==> config.mk <==
export PLATFORM = asap7
export DESIGN_NAME = bus_select_arbiter
export DESIGN_NICKNAME = d
export VERILOG_FILES = /design/src/rtl/bus_select_arbiter.sv
export SDC_FILE = /design/constraint.sdc
export NUM_CORES = 1
export LEC_CHECK = 0
export BUFFER_PORTS_ARGS = -buffer_cell BUFx2_ASAP7_75t_R
export CAP_MARGIN = 20
export CORE_ASPECT_RATIO = 0.8
export CORE_UTILIZATION = 40
export CORNER = BC
export DETAILED_ROUTE_END_ITERATION = 8
export GPL_TIMING_DRIVEN = 0
export PLACE_DENSITY = 0.62
export SYNTH_ARGS = -nofsm -noshare
export SYNTH_HDL_FRONTEND = slang
export SYNTH_SLANG_ARGS = --single-unit
==> constraint.sdc <==
# times in ps, capacitances in fF
create_clock -name clk -period 631 [get_ports clk]
set_input_delay 126.2 -clock clk [delete_from_list [all_inputs] [get_ports clk]]
set_output_delay 126.2 -clock clk [all_outputs]
set_load 10 [all_outputs]
==> src/rtl/bus_select_arbiter.sv <==
// rtl/bus_select_arbiter.sv - registered bus-drive arbiter producing one-hot grant and binary mux select
//
// Ports:
//   clk          in   rising-edge clock
//   clr          in   asynchronous active-low reset
//   req          in   N drive requests, bit i = source i wants the bus
//   rr_en        in   1 = round-robin arbitration, 0 = fixed priority (lowest index wins)
//   lock         in   hold the current owner while its request stays asserted
//   cnt_clr      in   synchronous clear of conflict_cnt
//   select       out  binary index of the granted source, DEFAULT_SEL when idle
//   grant        out  one-hot grant, all-zero when idle
//   valid        out  a source is granted
//   conflict     out  previous cycle had two or more requests
//   conflict_cnt out  saturating count of conflict cycles

module bus_select_arbiter #(
  parameter int N           = 24,
  parameter int SEL_W       = 6,
  parameter int DEFAULT_SEL = 31,
  parameter int CNT_W       = 8
) (
  input  logic             clk,
  input  logic             clr,
  input  logic [N-1:0]     req,
  input  logic             rr_en,
  input  logic             lock,
  input  logic             cnt_clr,
  output logic [SEL_W-1:0] select,
  output logic [N-1:0]     grant,
  output logic             valid,
  output logic             conflict,
  output logic [CNT_W-1:0] conflict_cnt
);

  localparam int PTR_W = (N > 1) ? $clog2(N) : 1;
  localparam logic [N-1:0]     ONE_N = {{(N-1){1'b0}}, 1'b1};
  localparam logic [CNT_W-1:0] ONE_C = {{(CNT_W-1){1'b0}}, 1'b1};

  typedef enum logic [1:0] {
    IDLE  = 2'd0,
    GRANT = 2'd1,
    HOLD  = 2'd2
  } state_t;

  state_t           state, state_d;
  logic [PTR_W-1:0] ptr, ptr_d;
  logic [SEL_W-1:0] owner_d, select_d, win_idx;
  logic [N-1:0]     grant_d;
  logic [CNT_W-1:0] cnt_d;
  logic             take_win, owner_req, multi, any_req;

  logic [2*N-1:0]   req_dbl;
  logic [N-1:0]     req_rot, scan;
  logic             win_found;
  int               win_pos;

  assign any_req   = |req;
  // The registered grant is one-hot on the current owner, so this picks req[owner].
  assign owner_req = |(req & grant);
  // Clearing the lowest set bit leaves something only if two or more bits were set.
  assign multi     = |(req & (req - ONE_N));
  assign valid     = (state != IDLE);

  // Arbiter: rotate the request vector so the round-robin pointer sits at bit 0,
  // take the lowest set bit, then rotate the position back. Fixed priority is
  // the same search with no rotation.
  always_comb begin
    req_dbl   = {req, req} >> (rr_en ? ptr : '0);
    req_rot   = req_dbl[N-1:0];
    win_found = 1'b0;
    win_pos   = 0;
    scan      = '0;
    for (int k = 0; k < N; k++) begin
      scan = req_rot >> k;
      if (!win_found && scan[0]) begin
        win_found = 1'b1;
        win_pos   = k;
      end
    end
    if (rr_en) win_pos = win_pos + int'(ptr);
    if (win_pos >= N) win_pos = win_pos - N;
    win_idx = SEL_W'(win_pos);
  end

  // Next-state logic. take_win marks a fresh arbitration; only those move the
  // owner and advance the round-robin pointer.
  always_comb begin
    state_d  = state;
    take_win = 1'b0;
    case (state)
      IDLE: begin
        if (any_req) begin
          take_win = 1'b1;
          state_d  = lock ? HOLD : GRANT;
        end
      end
      GRANT: begin
        if (!any_req) begin
          state_d = IDLE;
        end else if (lock && owner_req) begin
          state_d = HOLD;
        end else begin
          take_win = 1'b1;
          state_d  = GRANT;
        end
      end
      HOLD: begin
        if (lock && owner_req) begin
          state_d = HOLD;
        end else if (any_req) begin
          take_win = 1'b1;
          state_d  = GRANT;
        end else begin
          state_d = IDLE;
        end
      end
      default: state_d = IDLE;
    endcase

    owner_d = select;
    if (take_win) owner_d = win_idx;

    ptr_d = ptr;
    if (take_win && rr_en) ptr_d = (win_pos == N - 1) ? '0 : PTR_W'(win_pos + 1);
  end

  // Output logic: values presented after the next edge.
  always_comb begin
    if (state_d == IDLE) begin
      grant_d  = '0;
      select_d = SEL_W'(DEFAULT_SEL);
    end else begin
      grant_d  = ONE_N << owner_d;
      select_d = owner_d;
    end

    cnt_d = conflict_cnt;
    if (cnt_clr) begin
      cnt_d = '0;
    end else if (multi && (conflict_cnt != {CNT_W{1'b1}})) begin
      cnt_d = conflict_cnt + ONE_C;
    end
  end

  always_ff @(posedge clk or negedge clr) begin
    if (!clr) begin
      state        <= IDLE;
      ptr          <= '0;
      select       <= SEL_W'(DEFAULT_SEL);
      grant        <= '0;
      conflict     <= 1'b0;
      conflict_cnt <= '0;
    end else begin
      state        <= state_d;
      ptr          <= ptr_d;
      select       <= select_d;
      grant        <= grant_d;
      conflict     <= multi;
      conflict_cnt <= cnt_d;
    end
  end

endmodule

=== After elaboration in Yosys (flattened, before gate mapping) ===
Cells that the tools add are included.

* Register bits after elaboration: 46
* Input port bits: 29
* Output and inout bits: 40
* Word-level logic and storage cells: 143

* Add/sub/neg operators: 5
* Magnitude comparators: 1
* Equal/unequal tests: 4
* Shift operators: 2
* Mux-type cells: 67
* Bitwise gates (word level): 2
* Reductions and logical operators: 56

{| class="wikitable"
|+ Operator list
! kind !! count
|-
| $mux 32 || 12
|-
| $reduce_or 24->1 || 3
|-
| $and 24x24->24 || 2
|-
| $shr 48x5->24 || 1
|-
| $add 32x6->32 || 1
|-
| $eq 32x6->1 const B || 1
|-
| $ge 32x6->1 const B || 1
|-
| $sub 32x6->32 const B || 1
|-
| $mux 1 || 29
|-
| $logic_and 1x1->1 || 26
|-
| $mux 24 || 1
|-
| $mux 4 || 6
|-
| $shl 1x6->24 const A || 1
|-
| $sub 24x1->24 const B || 1
|-
| $logic_not 1->1 || 23
|-
| $mux 8 || 2
|-
| $mux 2 || 7
|-
| $mux 3 || 4
|-
| $mux 6 || 2
|-
| $mux 5 || 2
|-
| $add 8x1->8 const B || 1
|-
| $ne 8x8->1 const B || 1
|-
| $pmux 2 s3 || 1
|-
| $add 5x2->5 const B || 1
|-
| other kinds (5) || 7
|}

=== Longest topological paths before layout ===
Gate-level depths: netlist of the first run.

* Depth in word-level cells: 79
* Gate-level depth with buffers: 25
* Mapped depth without buffers: 22

=== Worst setup path before layout of the first run ===
No wires, ideal clock.

* Kind: input port to flip-flop
* Start: in rr_en
* End: reg grant[5]
* Library setup time: 15.0 ps
* Arrival time: 636.6 ps
* Data required time: 616.0 ps
* Path slack: -20.5 ps
* Stages: 24
* Path buffers: 3
* Cells stage by stage: BUFx3 -> BUFx3 -> NAND2x1 -> NAND2x2 -> AO32x1 -> OA211x2 -> AOI21x1 -> AND5x2 -> AND3x1 -> AOI211x1 -> AO21x1 -> INVx2 -> FAx1 -> INVx1 -> NAND2x1 -> AO211x2 -> AO21x1 -> OA211x2 -> AND3x1 -> OR3x1 -> AND2x4 -> OAI21x1 -> BUFx6f -> AND4x1

* Longest elaborated chain between the ends: 79
* Elaborated cells on any way between the ends: 102
* Those cells by class: 2 x add/sub; 1 x order compare; 2 x shift; 51 x mux; 46 x reduce/logical

{| class="wikitable"
|+ Ends and longest elaborated chain
! item !! RTL line !! RTL
|-
| start: declaration || 25 || <nowiki>input logic rr_en,</nowiki>
|-
| $mux 5 || 68 || <nowiki>req_dbl = {req, req} >> (rr_en ? ptr : '0);</nowiki>
|-
| $shr 48x5->24 || 68 ||
|-
| $mux 1 || 75 || <nowiki>if (!win_found && scan[0]) begin</nowiki>
|-
| $logic_not 1->1 || 75 ||
|-
| $logic_and 1x1->1 || 75 ||
|-
| $mux 1 || 75 ||
|-
| $logic_not 1->1 || 75 ||
|-
| $logic_and 1x1->1 || 75 ||
|-
| (+64 left out) || - ||
|-
| $add 32x6->32 || 80 || <nowiki>if (rr_en) win_pos = win_pos + int'(ptr);</nowiki>
|-
| $mux 32 (*) || 80 ||
|-
| $sub 32x6->32 / $ge 32x6->1 (equally long branches) || 81 || <nowiki>if (win_pos >= N) win_pos = win_pos - N;</nowiki>
|-
| $mux 32 (*) || 81 ||
|-
| $mux 6 (*) || 121 || <nowiki>if (take_win) owner_d = win_idx;</nowiki>
|-
| $shl 1x6->24 (*) || 133 || <nowiki>grant_d = ONE_N << owner_d;</nowiki>
|-
| $mux 24 (*) || 129 || <nowiki>if (state_d == IDLE) begin</nowiki>
|-
| named net grant_d[5] || 48 || <nowiki>logic [N-1:0] grant_d;</nowiki>
|-
| end signal: assignment || 157 || <nowiki>grant <= grant_d;</nowiki>
|-
| end: declaration || 29 || <nowiki>output logic [N-1:0] grant,</nowiki>
|}

Mark *: on every way through the listed nets, which the timed path passes. The rest lies on a longest branch.
A chain may end at the register's enable or synchronous reset.

=== Final worst setup path of the first run ===
* Start: in rr_en
* End: reg grant[0]

The elaborated chain is that of the path after synthesis.

==> results of run 1 <==
layout by cell type (no fill, tap or decap), types with 18 or more instances in the layout:
cell type     n
OA211x2      22
BUFx2        95
INVx1        57
BUFx3        35
AND4x1       29
AO21x1       31
NAND2x1      40
TIEHIx1      46
AND3x1       56
OR3x1        85
DFFASRHQNx1  46
AOI21x1      18
OA21x2       48
OR2x2        21
AND2x2       27
worst reg2reg max path, stage delays in order, from the launching register on:
cell         delay, ps
DFFASRHQNx1         58
INVx2               11
BUFx6f              17
OA21x2              24
BUFx3               24
OA33x2              36
AO31x2              17
OA211x2             30
OR4x1               37
NOR3x2              16
BUFx6f              16
AND2x4              15
AOI221x1            21
INVx1               21
FAx1                23
INVx1               16
NAND2x1             13
AO211x2             21
AO21x1              14
OA211x2             33
AND3x1              17
OR3x1               22
AND2x4              17
OAI21x1             23
BUFx3               21
AND4x1              26
repair_timing:
item / CTS / global route
endpoints found under the setup margin: 25 / 25
resized for setup: 9 / 20
gates cloned: 2 / 5
pin swaps: 11 / 20
setup buffers: 14 / 13
per-layer routing:
layer | wire (um) | GRT usage [%] | vias up | share of wire (%)
M7 | 0 | 0 | - | 0
M6 | 7 | 0 | 0 | 0.26
M5 | 56 | 1.56 | 10 | 2.1
M4 | 456 | 4.21 | 83 | 17
M3 | 1140 | 19.0 | 795 | 42
M2 | 1050 | 29.2 | 4610 | 39
M1 | - | - | 3076 | -
final timing paths:
path | to | slack [ps] | cells after the start
hold reg to reg | conflict_cnt[7] | 40 | 1
setup reg to reg | grant[0] | 27 | 25
setup / recovery | grant[0] | 6 | 26
min in group asynchronous | grant[16] | 101 | 1
max in group asynchronous | select[4] | 469 | 1
hold / removal | conflict_cnt[7] | 40 | 1
flip-flops by register name, summed over array words and instances, names as in the netlist:
name / flops
conflict: 1
state: 2
conflict_cnt: 8
ptr: 5
select: 6
grant: 24
layout make-up:
class	instances	area, um^2	share of cell area [%]
inverter	62	2.95	2.84
sequential	46	17.4	16.8
tap	96	2.80	2.70
multi-input combinational	581	64.4	62.1
buffer	52	5.15	4.96
timing repair buffer	98	8.00	7.72
clock inverter	3	0.496	0.478
tie	46	2.01	1.94
clock buffer	5	0.510	0.492
stage by stage:
step,std cells,setup WS (ps),setup TNS [ps],area (um^2),utilization (%)
floorplan,788,-3.04,-23.7,91.2,-
global placement,948,-81.8,-1896,98.7,45.9
detailed placement,948,-80.0,-1847,98.7,45.9
CTS,972,0.851,0,102,47.3
global route,989,-5.78,-25.6,104,48.3
finish,989,5.76,0,104,48.3
cell families after synthesis:
kind of cell	after synthesis	share of synthesized area (%)
flip-flops	46	19.7
XOR/XNOR	9	1.65
AO/OA/AOI/OAI	233	33.5
other	1	0.0495
adder cells (fa/ha/maj)	7	1.12
AND/OR/NAND/NOR	332	35.7
buffers and inverters	115	8.26
where the power goes:
group,total (W),switching (W),internal [W]
clock network,0.0000656,0.0000428,0.0000228
logic,0.00134,0.000782,0.000555
registers,0.000157,0.0000215,0.000135
Yosys cell counts (5+ instances only):
cell	number
NAND3x1	6
OR3x1	85
AOI22x1	9
BUFx2	35
NOR3x1	8
OA211x2	22
AOI221x1	5
BUFx6f	6
OA22x2	7
OAI21x1	13
OA21x2	48
DFFASRHQNx1	46
AO31x2	6
AO211x2	6
AND3x1	64
OA33x2	12
OR4x1	12
AO221x1	12
AO22x1	11
INVx1	57
BUFx3	11
XNOR2x2	6
AND2x2	27
MAJx2	6
AOI21x1	18
NAND2x1	42
NOR2x1	17
AND4x1	29
AO32x1	14
AND5x1	11
OR2x2	21
AOI211x1	6
AO21x1	33
==> metrics, run 1 <==
status completed; core area 215 um^2; Reg-to-Reg Start ptr[2]; htree depth 2; routed vias 8574; worst skew pair latency 47 ps; clk slew on worst S/H paths 24 ps; Max FO, Critical Path 7; Synth Flop Type DFFASRHQNx1; pin count of the biggest net entering global routing 47; number of remaining DRC errors 0; DP Wirelength 2100 um; Max Cap Viol 0; Synth Instances 743; total track usage 11.0%; Worst VDD drop 5.86 mV; RSZ-0062 raised after global routing yes; first-pass GRT wire length 3940 um; DRT iter0 DRCs 296; arrival time at the worst endpoint 656 ps; Die ar. 285 um^2; GRT overflow 0; Critical Path RT 662 ps; Routed Antenna Nets 0; Initial Util 41.1%; post-synthesis cell type count 51; final setup fails 0; Critical Path Slowest Stage Cell OR4x1; port bufs 64; post-synthesis cell area 88.4 um^2; CP top delay family simple AND/OR/NAND/NOR gates; Worst Setup SP rr_en; share of cells above drive strength 1 39.6%; # hold bufs at CTS 0; fin crit share 99.1%; Final Skew 5.59 ps; CTS sink count 46; Fillers 1159; fin crit period 625 ps; Hold Path Class register to register; CP Class input pin to register; Synth Area per Inst 0.119 um^2; type of origin of the critical path input pin; first-pass iteration count of the detailed router 4; crit-path max cell delay 36 ps; Min-Delay Startpoint conflict_cnt[7]; crit path capture type register; Slew headroom 46.9%; Inserted Diodes 0; Layout Nets 922; LEAKAGE 63.0 nW; DIE HEIGHT 15.3 um; Worst path most repeated cell BUFx6f; Overall Power 0.00156 W; routability cong. 0.653; Ports 69; Rows 48; Worst Tran Pin Value 170 ps; Pins Over Slew Limit 0; Synth async-reset ratio 100%; Final Hold Viols 0; Root Driver BUFx4; drt via density 8.67; YS warnings 1; register bit count reported by yosys 46; Yosys top cell area share 19.7%; Worst Path Buf+Inv 8; CTS tree built; Num CTS Buffers 5; wire per inst 2.74 um; Syn-to-layout area delta 17.4%; most area-hungry cell type in the Yosys netlist DFFASRHQNx1; Clock Path Buffers 2; Die Width 18.6 um; Fmax achieved 1600 MHz; vias in the first global route 7068; worst hold-check slack 40.5 ps; top cells by area, synth DFFASRHQNx1, OR3x1, AND3x1, OA21x2, NAND2x1; drt total wl 2710 um; Power Density 15000 nW/um^2; register area share after synthesis 19.7%
No activity file was read; power rests on OpenSTA's default activity.
==> run 2: changes to the inputs <==
- PLACE_DENSITY: 0.62 -> 0.6
- clock period: 631 -> 600 ps (I/O delays scaled with it)
==> run 2 against run 1 <==
Effect of this change: the run now ends with setup timing unresolved; register-to-register slack worse by 21 ps; power up 9.3%; worst hold slack worse by 0.53 ps; combinational power up 9%; first-iteration DRC count grew 16%; critical path type unchanged.
==> metrics, run 2 (synthesis results as in run 1) <==
status finished with violations; violated checks setup timing; core area 215 um^2 (unchanged); type of origin of the critical path input pin; worst skew pair latency 45 ps (-2 ps); CP top delay family compound AO/OA/AOI/OAI gates; arrival time at the worst endpoint 642 ps (-14 ps); Max FO, Critical Path 10 (+3); fin crit share 102%; htree depth 2 (unchanged); Final Instance Count excl. Fillers 1000 (+1.1%); pin count of the biggest net entering global routing 47 (unchanged); drt total wl 2840 um (+4.8%); Rows 48 (unchanged); Routed Antenna Nets 0 (unchanged); r2r setup slk 6 ps (-21 ps); DP Wirelength 2150 um (+2.6%); Slew headroom 47.4% (+0.43 points); first-pass GRT wire length 4190 um (+6.4%); vias in the first global route 7355 (+4.1%); drt via density 8.85 (+2.0%); Layout Nets 933 (+1.2%); routed vias 8846 (+3.2%); fin crit period 612 ps; r2r endpoint grant[0]; DRT iter0 DRCs 342 (+16%); Worst VDD drop 5.88 mV (+0.22%); CTS sink count 46 (unchanged); Hold Crit Depth 1 (unchanged); Inserted Diodes 0 (unchanged); Critical Path RT 630 ps (-32 ps); setup TNS -155 ps (-155 ps); LEAKAGE 65.1 nW (+3.3%); worst reg2reg path depth 24 (-4.0%); port bufs 64 (unchanged); Reg-to-Reg Start ptr[0]; crit-path max cell delay 35 ps (-2 ps); Worst setup endpoint grant[0]; clk slew on worst S/H paths 21 ps (-2 ps); routability cong. 0.633 (-3.0%); critical path depth 25 (-3.8%); dpl cells 948 (unchanged); slack of the critical path -12.3 ps (-18.1 ps); Critical Path Slowest Stage Cell OR3x2; Pins Over Slew Limit 0 (unchanged); Die Width 18.6 um (unchanged); GRT overflow 0 (unchanged); CTS tree built; CP Class input pin to register; most frequent cells in the layout BUFx2, OR3x1, INVx1, AND3x1, OA21x2; Worst Path Buf+Inv 7 (-1); Worst Tran Pin Value 168 ps (-1.38 ps); # hold bufs at CTS 0 (unchanged); Clock Path Buffers 2 (unchanged); final setup fails 20 (+20); Num CTS Buffers 5 (unchanged); Hold Path Class register to register; Root Driver BUFx4; Power Density 16100 nW/um^2 (+7.2%); Die ar. 285 um^2 (unchanged); Final Hold Viols 0 (unchanged); number of remaining DRC errors 0 (unchanged); Overall Power 0.00170 W (+9.3%); Syn-to-layout area delta 19.7%; share of cells above drive strength 1 41.2% (+1.5 points); most common cell after layout, fill and taps aside BUFx2; Largest Register grant; first-pass iteration count of the detailed router 4 (unchanged); biggest registers after layout grant: 24 flops, conflict_cnt: 8 flops, select: 6 flops; RSZ-0062 raised after global routing yes; total track usage 11.7% (+0.70 points); max reg flops 24 (unchanged); crit path capture type register; Fmax achieved 1630 MHz; Final Skew 4.29 ps (-1.31 ps); Initial Util 41.1% (unchanged); Max Cap Viol 0 (unchanged); Worst Setup SP rr_en; wire per inst 2.84 um (+3.6%); Ports 69 (unchanged); DIE HEIGHT 15.3 um (unchanged)
==> run 2: what timing repair did <==
action / 4_1_cts / 5_1_grt
setup endpoints to repair: 28 / 26
setup buffers: 28 / 12
pin swaps: 31 / 13
cloned: 4 / 1
gates resized for setup: 41 / 6
==> run 2: layout make-up <==
class / instances / area, um^2
well taps: 96 / 2.80
plain buffers: 52 / 5.76
repair buffers: 109 / 9.08
clock inverters: 2 / 0.175
tie cells: 46 / 2.01
flip-flops and latches: 46 / 17.4
multi-input cells: 581 / 64.9
clock buffers: 6 / 0.744
fillers: 1204 / 109
inverters: 62 / 2.96
==> run 2: where the power goes <==
part	total (W)	switching [W]	internal, W
clock network	0.0000757	0.0000421	0.0000336
logic	0.00146	0.000841	0.000622
registers	0.000165	0.0000226	0.000142
total	0.00170	0.000906	0.000798
==> run 2: per-layer routing <==
metal	track usage, %	routed length (um)	up-vias
M1	-	-	3097
M2	30.8	1090	4777
M3	20.8	1230	882
M4	3.92	457	88
M5	1.83	62	2
M6	0	1	0
M7	0	0	-
==> run 2: worst reg2reg max path, stage by stage (launching register included) <==
cell and delay, ps:
DFFASRHQNx1 53, INVx2 16, BUFx2 29, AND3x4 29, OA33x2 29, OA211x2 34
OA221x2 30, OR4x1 33, NOR3x2 15, BUFx6f 16, AND3x1 21, AOI221x1 18
INVx1 19, FAx1 23, INVx1 16, NAND2x1 14, AO211x2 21, AO21x1 15
OA211x2 32, AND3x1 17, OR3x1 21, AND2x4 15, OAI21x1 20, BUFx3 22
AND4x1 24
==> run 2: how the worst min path moves through the flow <==
stage | from | end | slack [ps]
finish | conflict_cnt[7] | conflict_cnt[7] | 40
global route | conflict_cnt[7] | conflict_cnt[7] | 41
CTS | conflict_cnt[7] | conflict_cnt[7] | 40
detailed placement | conflict_cnt[7] | conflict_cnt[7] | 40
global placement | conflict_cnt[7] | conflict_cnt[7] | 40
floorplan | conflict_cnt[7] | conflict_cnt[7] | 38
==> run 2: metrics by stage <==
step / worst slack, ps / util [%] / hold WS, ps / area, um^2
after floorplan: -26.5 / - / 37.8 / 91.3
after global placement: -107 / 46.0 / 39.6 / 98.8
after detailed placement: -105 / 46.0 / 40.0 / 98.8
after CTS: -5.17 / 48.6 / 40.1 / 104
after global routing: -24.7 / 49.3 / 41.3 / 106
final: -12.3 / 49.3 / 40.0 / 106
==> run 3: changes to the inputs <==
- REMOVE_ABC_BUFFERS: default -> 1
==> run 3 against run 2 <==
Effect of this change: clock power fell by 2.8%; die area did not move; sequential power barely moved; power fell by 5.3%; largest cell class unchanged; sequential cell count did not move; the flow still finishes with violations (setup timing); critical path type unchanged.
==> metrics, run 3 (synthesis results as in run 1) <==
status finished with violations; violated checks setup timing; Net Sw Frac 54.5% (+1.4 points); Worst Tran Pin Value 166 ps (-2.44 ps); routability cong. 0.588 (-7.2%); Switch Pwr 0.000880 W (-2.9%); Power Density 15900 nW/um^2 (-1.2%); Ports 69 (unchanged); Root Driver BUFx4; CTS sink count 46 (unchanged); fin crit period 607 ps (-5.65 ps); final instance area 101 um^2 (-4.1%); # hold bufs at CTS 0 (unchanged); Routed Antenna Nets 0 (unchanged); Place WS -286 ps (-182 ps); Fmax achieved 1650 MHz (+0.93%); clk slew on worst S/H paths 21 ps (about the same); Final Util 47.2% (-2.0 points); crit path capture type register; Max Cap Viol 0 (unchanged); core area 215 um^2 (unchanged); most common cell after layout, fill and taps aside OR3x1; Comb power frac 85.1% (-0.8 points); Die Width 18.6 um (unchanged); CP Class input pin to register; grt peak-use layer M2; RSZ-0062 raised after global routing yes; final setup fails 15 (-25%); Syn-to-layout area delta 14.8%; LEAKAGE 60.8 nW (-6.6%); Int Pwr 0.000734 W (-8.0%); number of remaining DRC errors 0 (unchanged); Die ar. 285 um^2 (unchanged); GRT overflow 0 (unchanged); Pins Over Slew Limit 0 (unchanged); Flop pwr share 10.3% (+0.6 points); M3 Usage GRT 20.3% (-0.49 points); Rows 48 (unchanged); arrival time at the worst endpoint 636 ps (-6 ps); first-pass GRT wire length 4020 um (-4.0%); worst skew pair latency 45 ps (about the same); Initial Util 41.1% (unchanged); most frequent cells in the layout OR3x1, BUFx2, AND3x1, INVx1, OA21x2; GR Util M2 29.3% (-1.4 points); first-pass iteration count of the detailed router 4 (unchanged); M4 GRT Util 4.11% (+0.19 points); placed instance area 93.6 um^2 (-5.2%); htree depth 2 (unchanged); Inserted Diodes 0 (unchanged); worst hold-check slack 40.6 ps (+0.580 ps); Slew headroom 48.1% (+0.76 points); Clk network pwr share 4.6% (+0.2 points); Critical Path RT 629 ps (about the same); share of cells above drive strength 1 37.7% (-3.4 points); wire per inst 2.85 um (+0.39%); drt via density 8.98 (+1.5%); type of origin of the critical path input pin; Layout Nets 893 (-4.3%); Final Skew 4.62 ps (+0.338 ps); port bufs 68 (+6.3%); routed vias 8617 (-2.6%); drt total wl 2740 um (-3.6%); vias in the first global route 7235 (-1.6%); CTS tree built; fin crit share 101% (-0.94 points); Clock Path Buffers 2 (unchanged); pin count of the biggest net entering global routing 47 (unchanged); biggest registers after layout grant: 24 flops, conflict_cnt: 8 flops, select: 6 flops; Final Hold Viols 0 (unchanged); Fillers 1189 (-1.2%); setup TNS -47.4 ps (+107 ps); DP Wirelength 1900 um (-12%); max reg flops 24 (unchanged); DIE HEIGHT 15.3 um (unchanged); Num CTS Buffers 5 (unchanged); DRT iter0 DRCs 271 (-21%); Worst VDD drop 5.20 mV (-11%); Largest Register grant; Hold Path Class register to register; slack of the critical path -6.67 ps (+5.65 ps); Max FO, Critical Path 8 (-2); total track usage 11.3% (-0.42 points)
[run 3: changes by cell type in the layout (fill, tap and decap cells not counted), sizes merged]
cell     before  now
OA21         48   49
BUF         167  121
CKINVDC       0    1
INV          64   65
OR3          86   89
[run 3: final cells by class]
class	instances	area, um^2	area share, %
multi-input cells	585	64.8	63.9
flip-flops and latches	46	17.4	17.2
repair buffers	115	10.1	9.93
inverters	62	2.97	2.93
well taps	96	2.80	2.76
tie cells	46	2.01	1.98
clock buffers	6	0.744	0.733
repair inverters	2	0.452	0.445
clock inverters	2	0.175	0.172
[run 3: critical path, stage by stage]
cell and delay, ps:
BUFx16f 13, INVx11 7, OR3x2 35, BUFx6f 20
OA33x2 33, AO31x2 16, OA211x2 28, AOI21x1 14
AND5x2 35, AND3x1 21, AOI211x1 17, AO21x2 25
INVx3 9, FAx1 19, INVx1 16, NAND2x1 14
AO211x2 20, AO21x1 14, OA211x2 29, AND3x1 15
OR3x1 21, AND2x4 17, OAI21x1 13, BUFx6f 19
AND5x2 30
[run 3: timing repair]
| item | in CTS | in global routing |
|---|---|---|
| setup buffers | 40 | 3 |
| pin swaps | 29 | 17 |
| endpoints found under the setup margin | 34 | 26 |
| resized for setup | 40 | 5 |
| gates cloned | 9 | 1 |
[run 3: through the flow]
stage | total power [W] | cells
4_1_cts | 0.00159 | 956
3_3_place_gp | 0.00140 | 899
3_5_place_dp | 0.00140 | 899
2_1_floorplan | 0.00122 | 735
5_1_grt | 0.00166 | 960
6_report | 0.00161 | 960
[run 3: power by group through the flow]
stage	Combinational (W)	Sequential [W]	Clock (W)
final	0.00137	0.000166	0.0000736
after global routing	0.00142	0.000168	0.0000781
after CTS	0.00135	0.000167	0.0000746
after detailed placement	0.00120	0.000198	0
after global placement	0.00120	0.000198	0
after floorplan	0.00104	0.000188	0
[run 3: per-layer routing]
metal	routed length [um]	share of wire (%)
M7	0	0
M6	0	0
M5	53	1.9
M4	425	16
M3	1190	43
M2	1070	39
[run 3: worst paths after layout]
path | endpoint | slack (ps) | depth (start not counted) | startpoint
hold reg to reg | conflict_cnt[7] | 41 | 1 | conflict_cnt[7]
setup reg to reg | grant[13] | 4 | 23 | ptr[4]
hold / removal | conflict_cnt[7] | 41 | 1 | conflict_cnt[7]
setup / recovery | grant[13] | -7 | 25 | rr_en
max in group asynchronous | select[3] | 446 | 1 | clr
min in group asynchronous | select[5] | 99 | 1 | clr
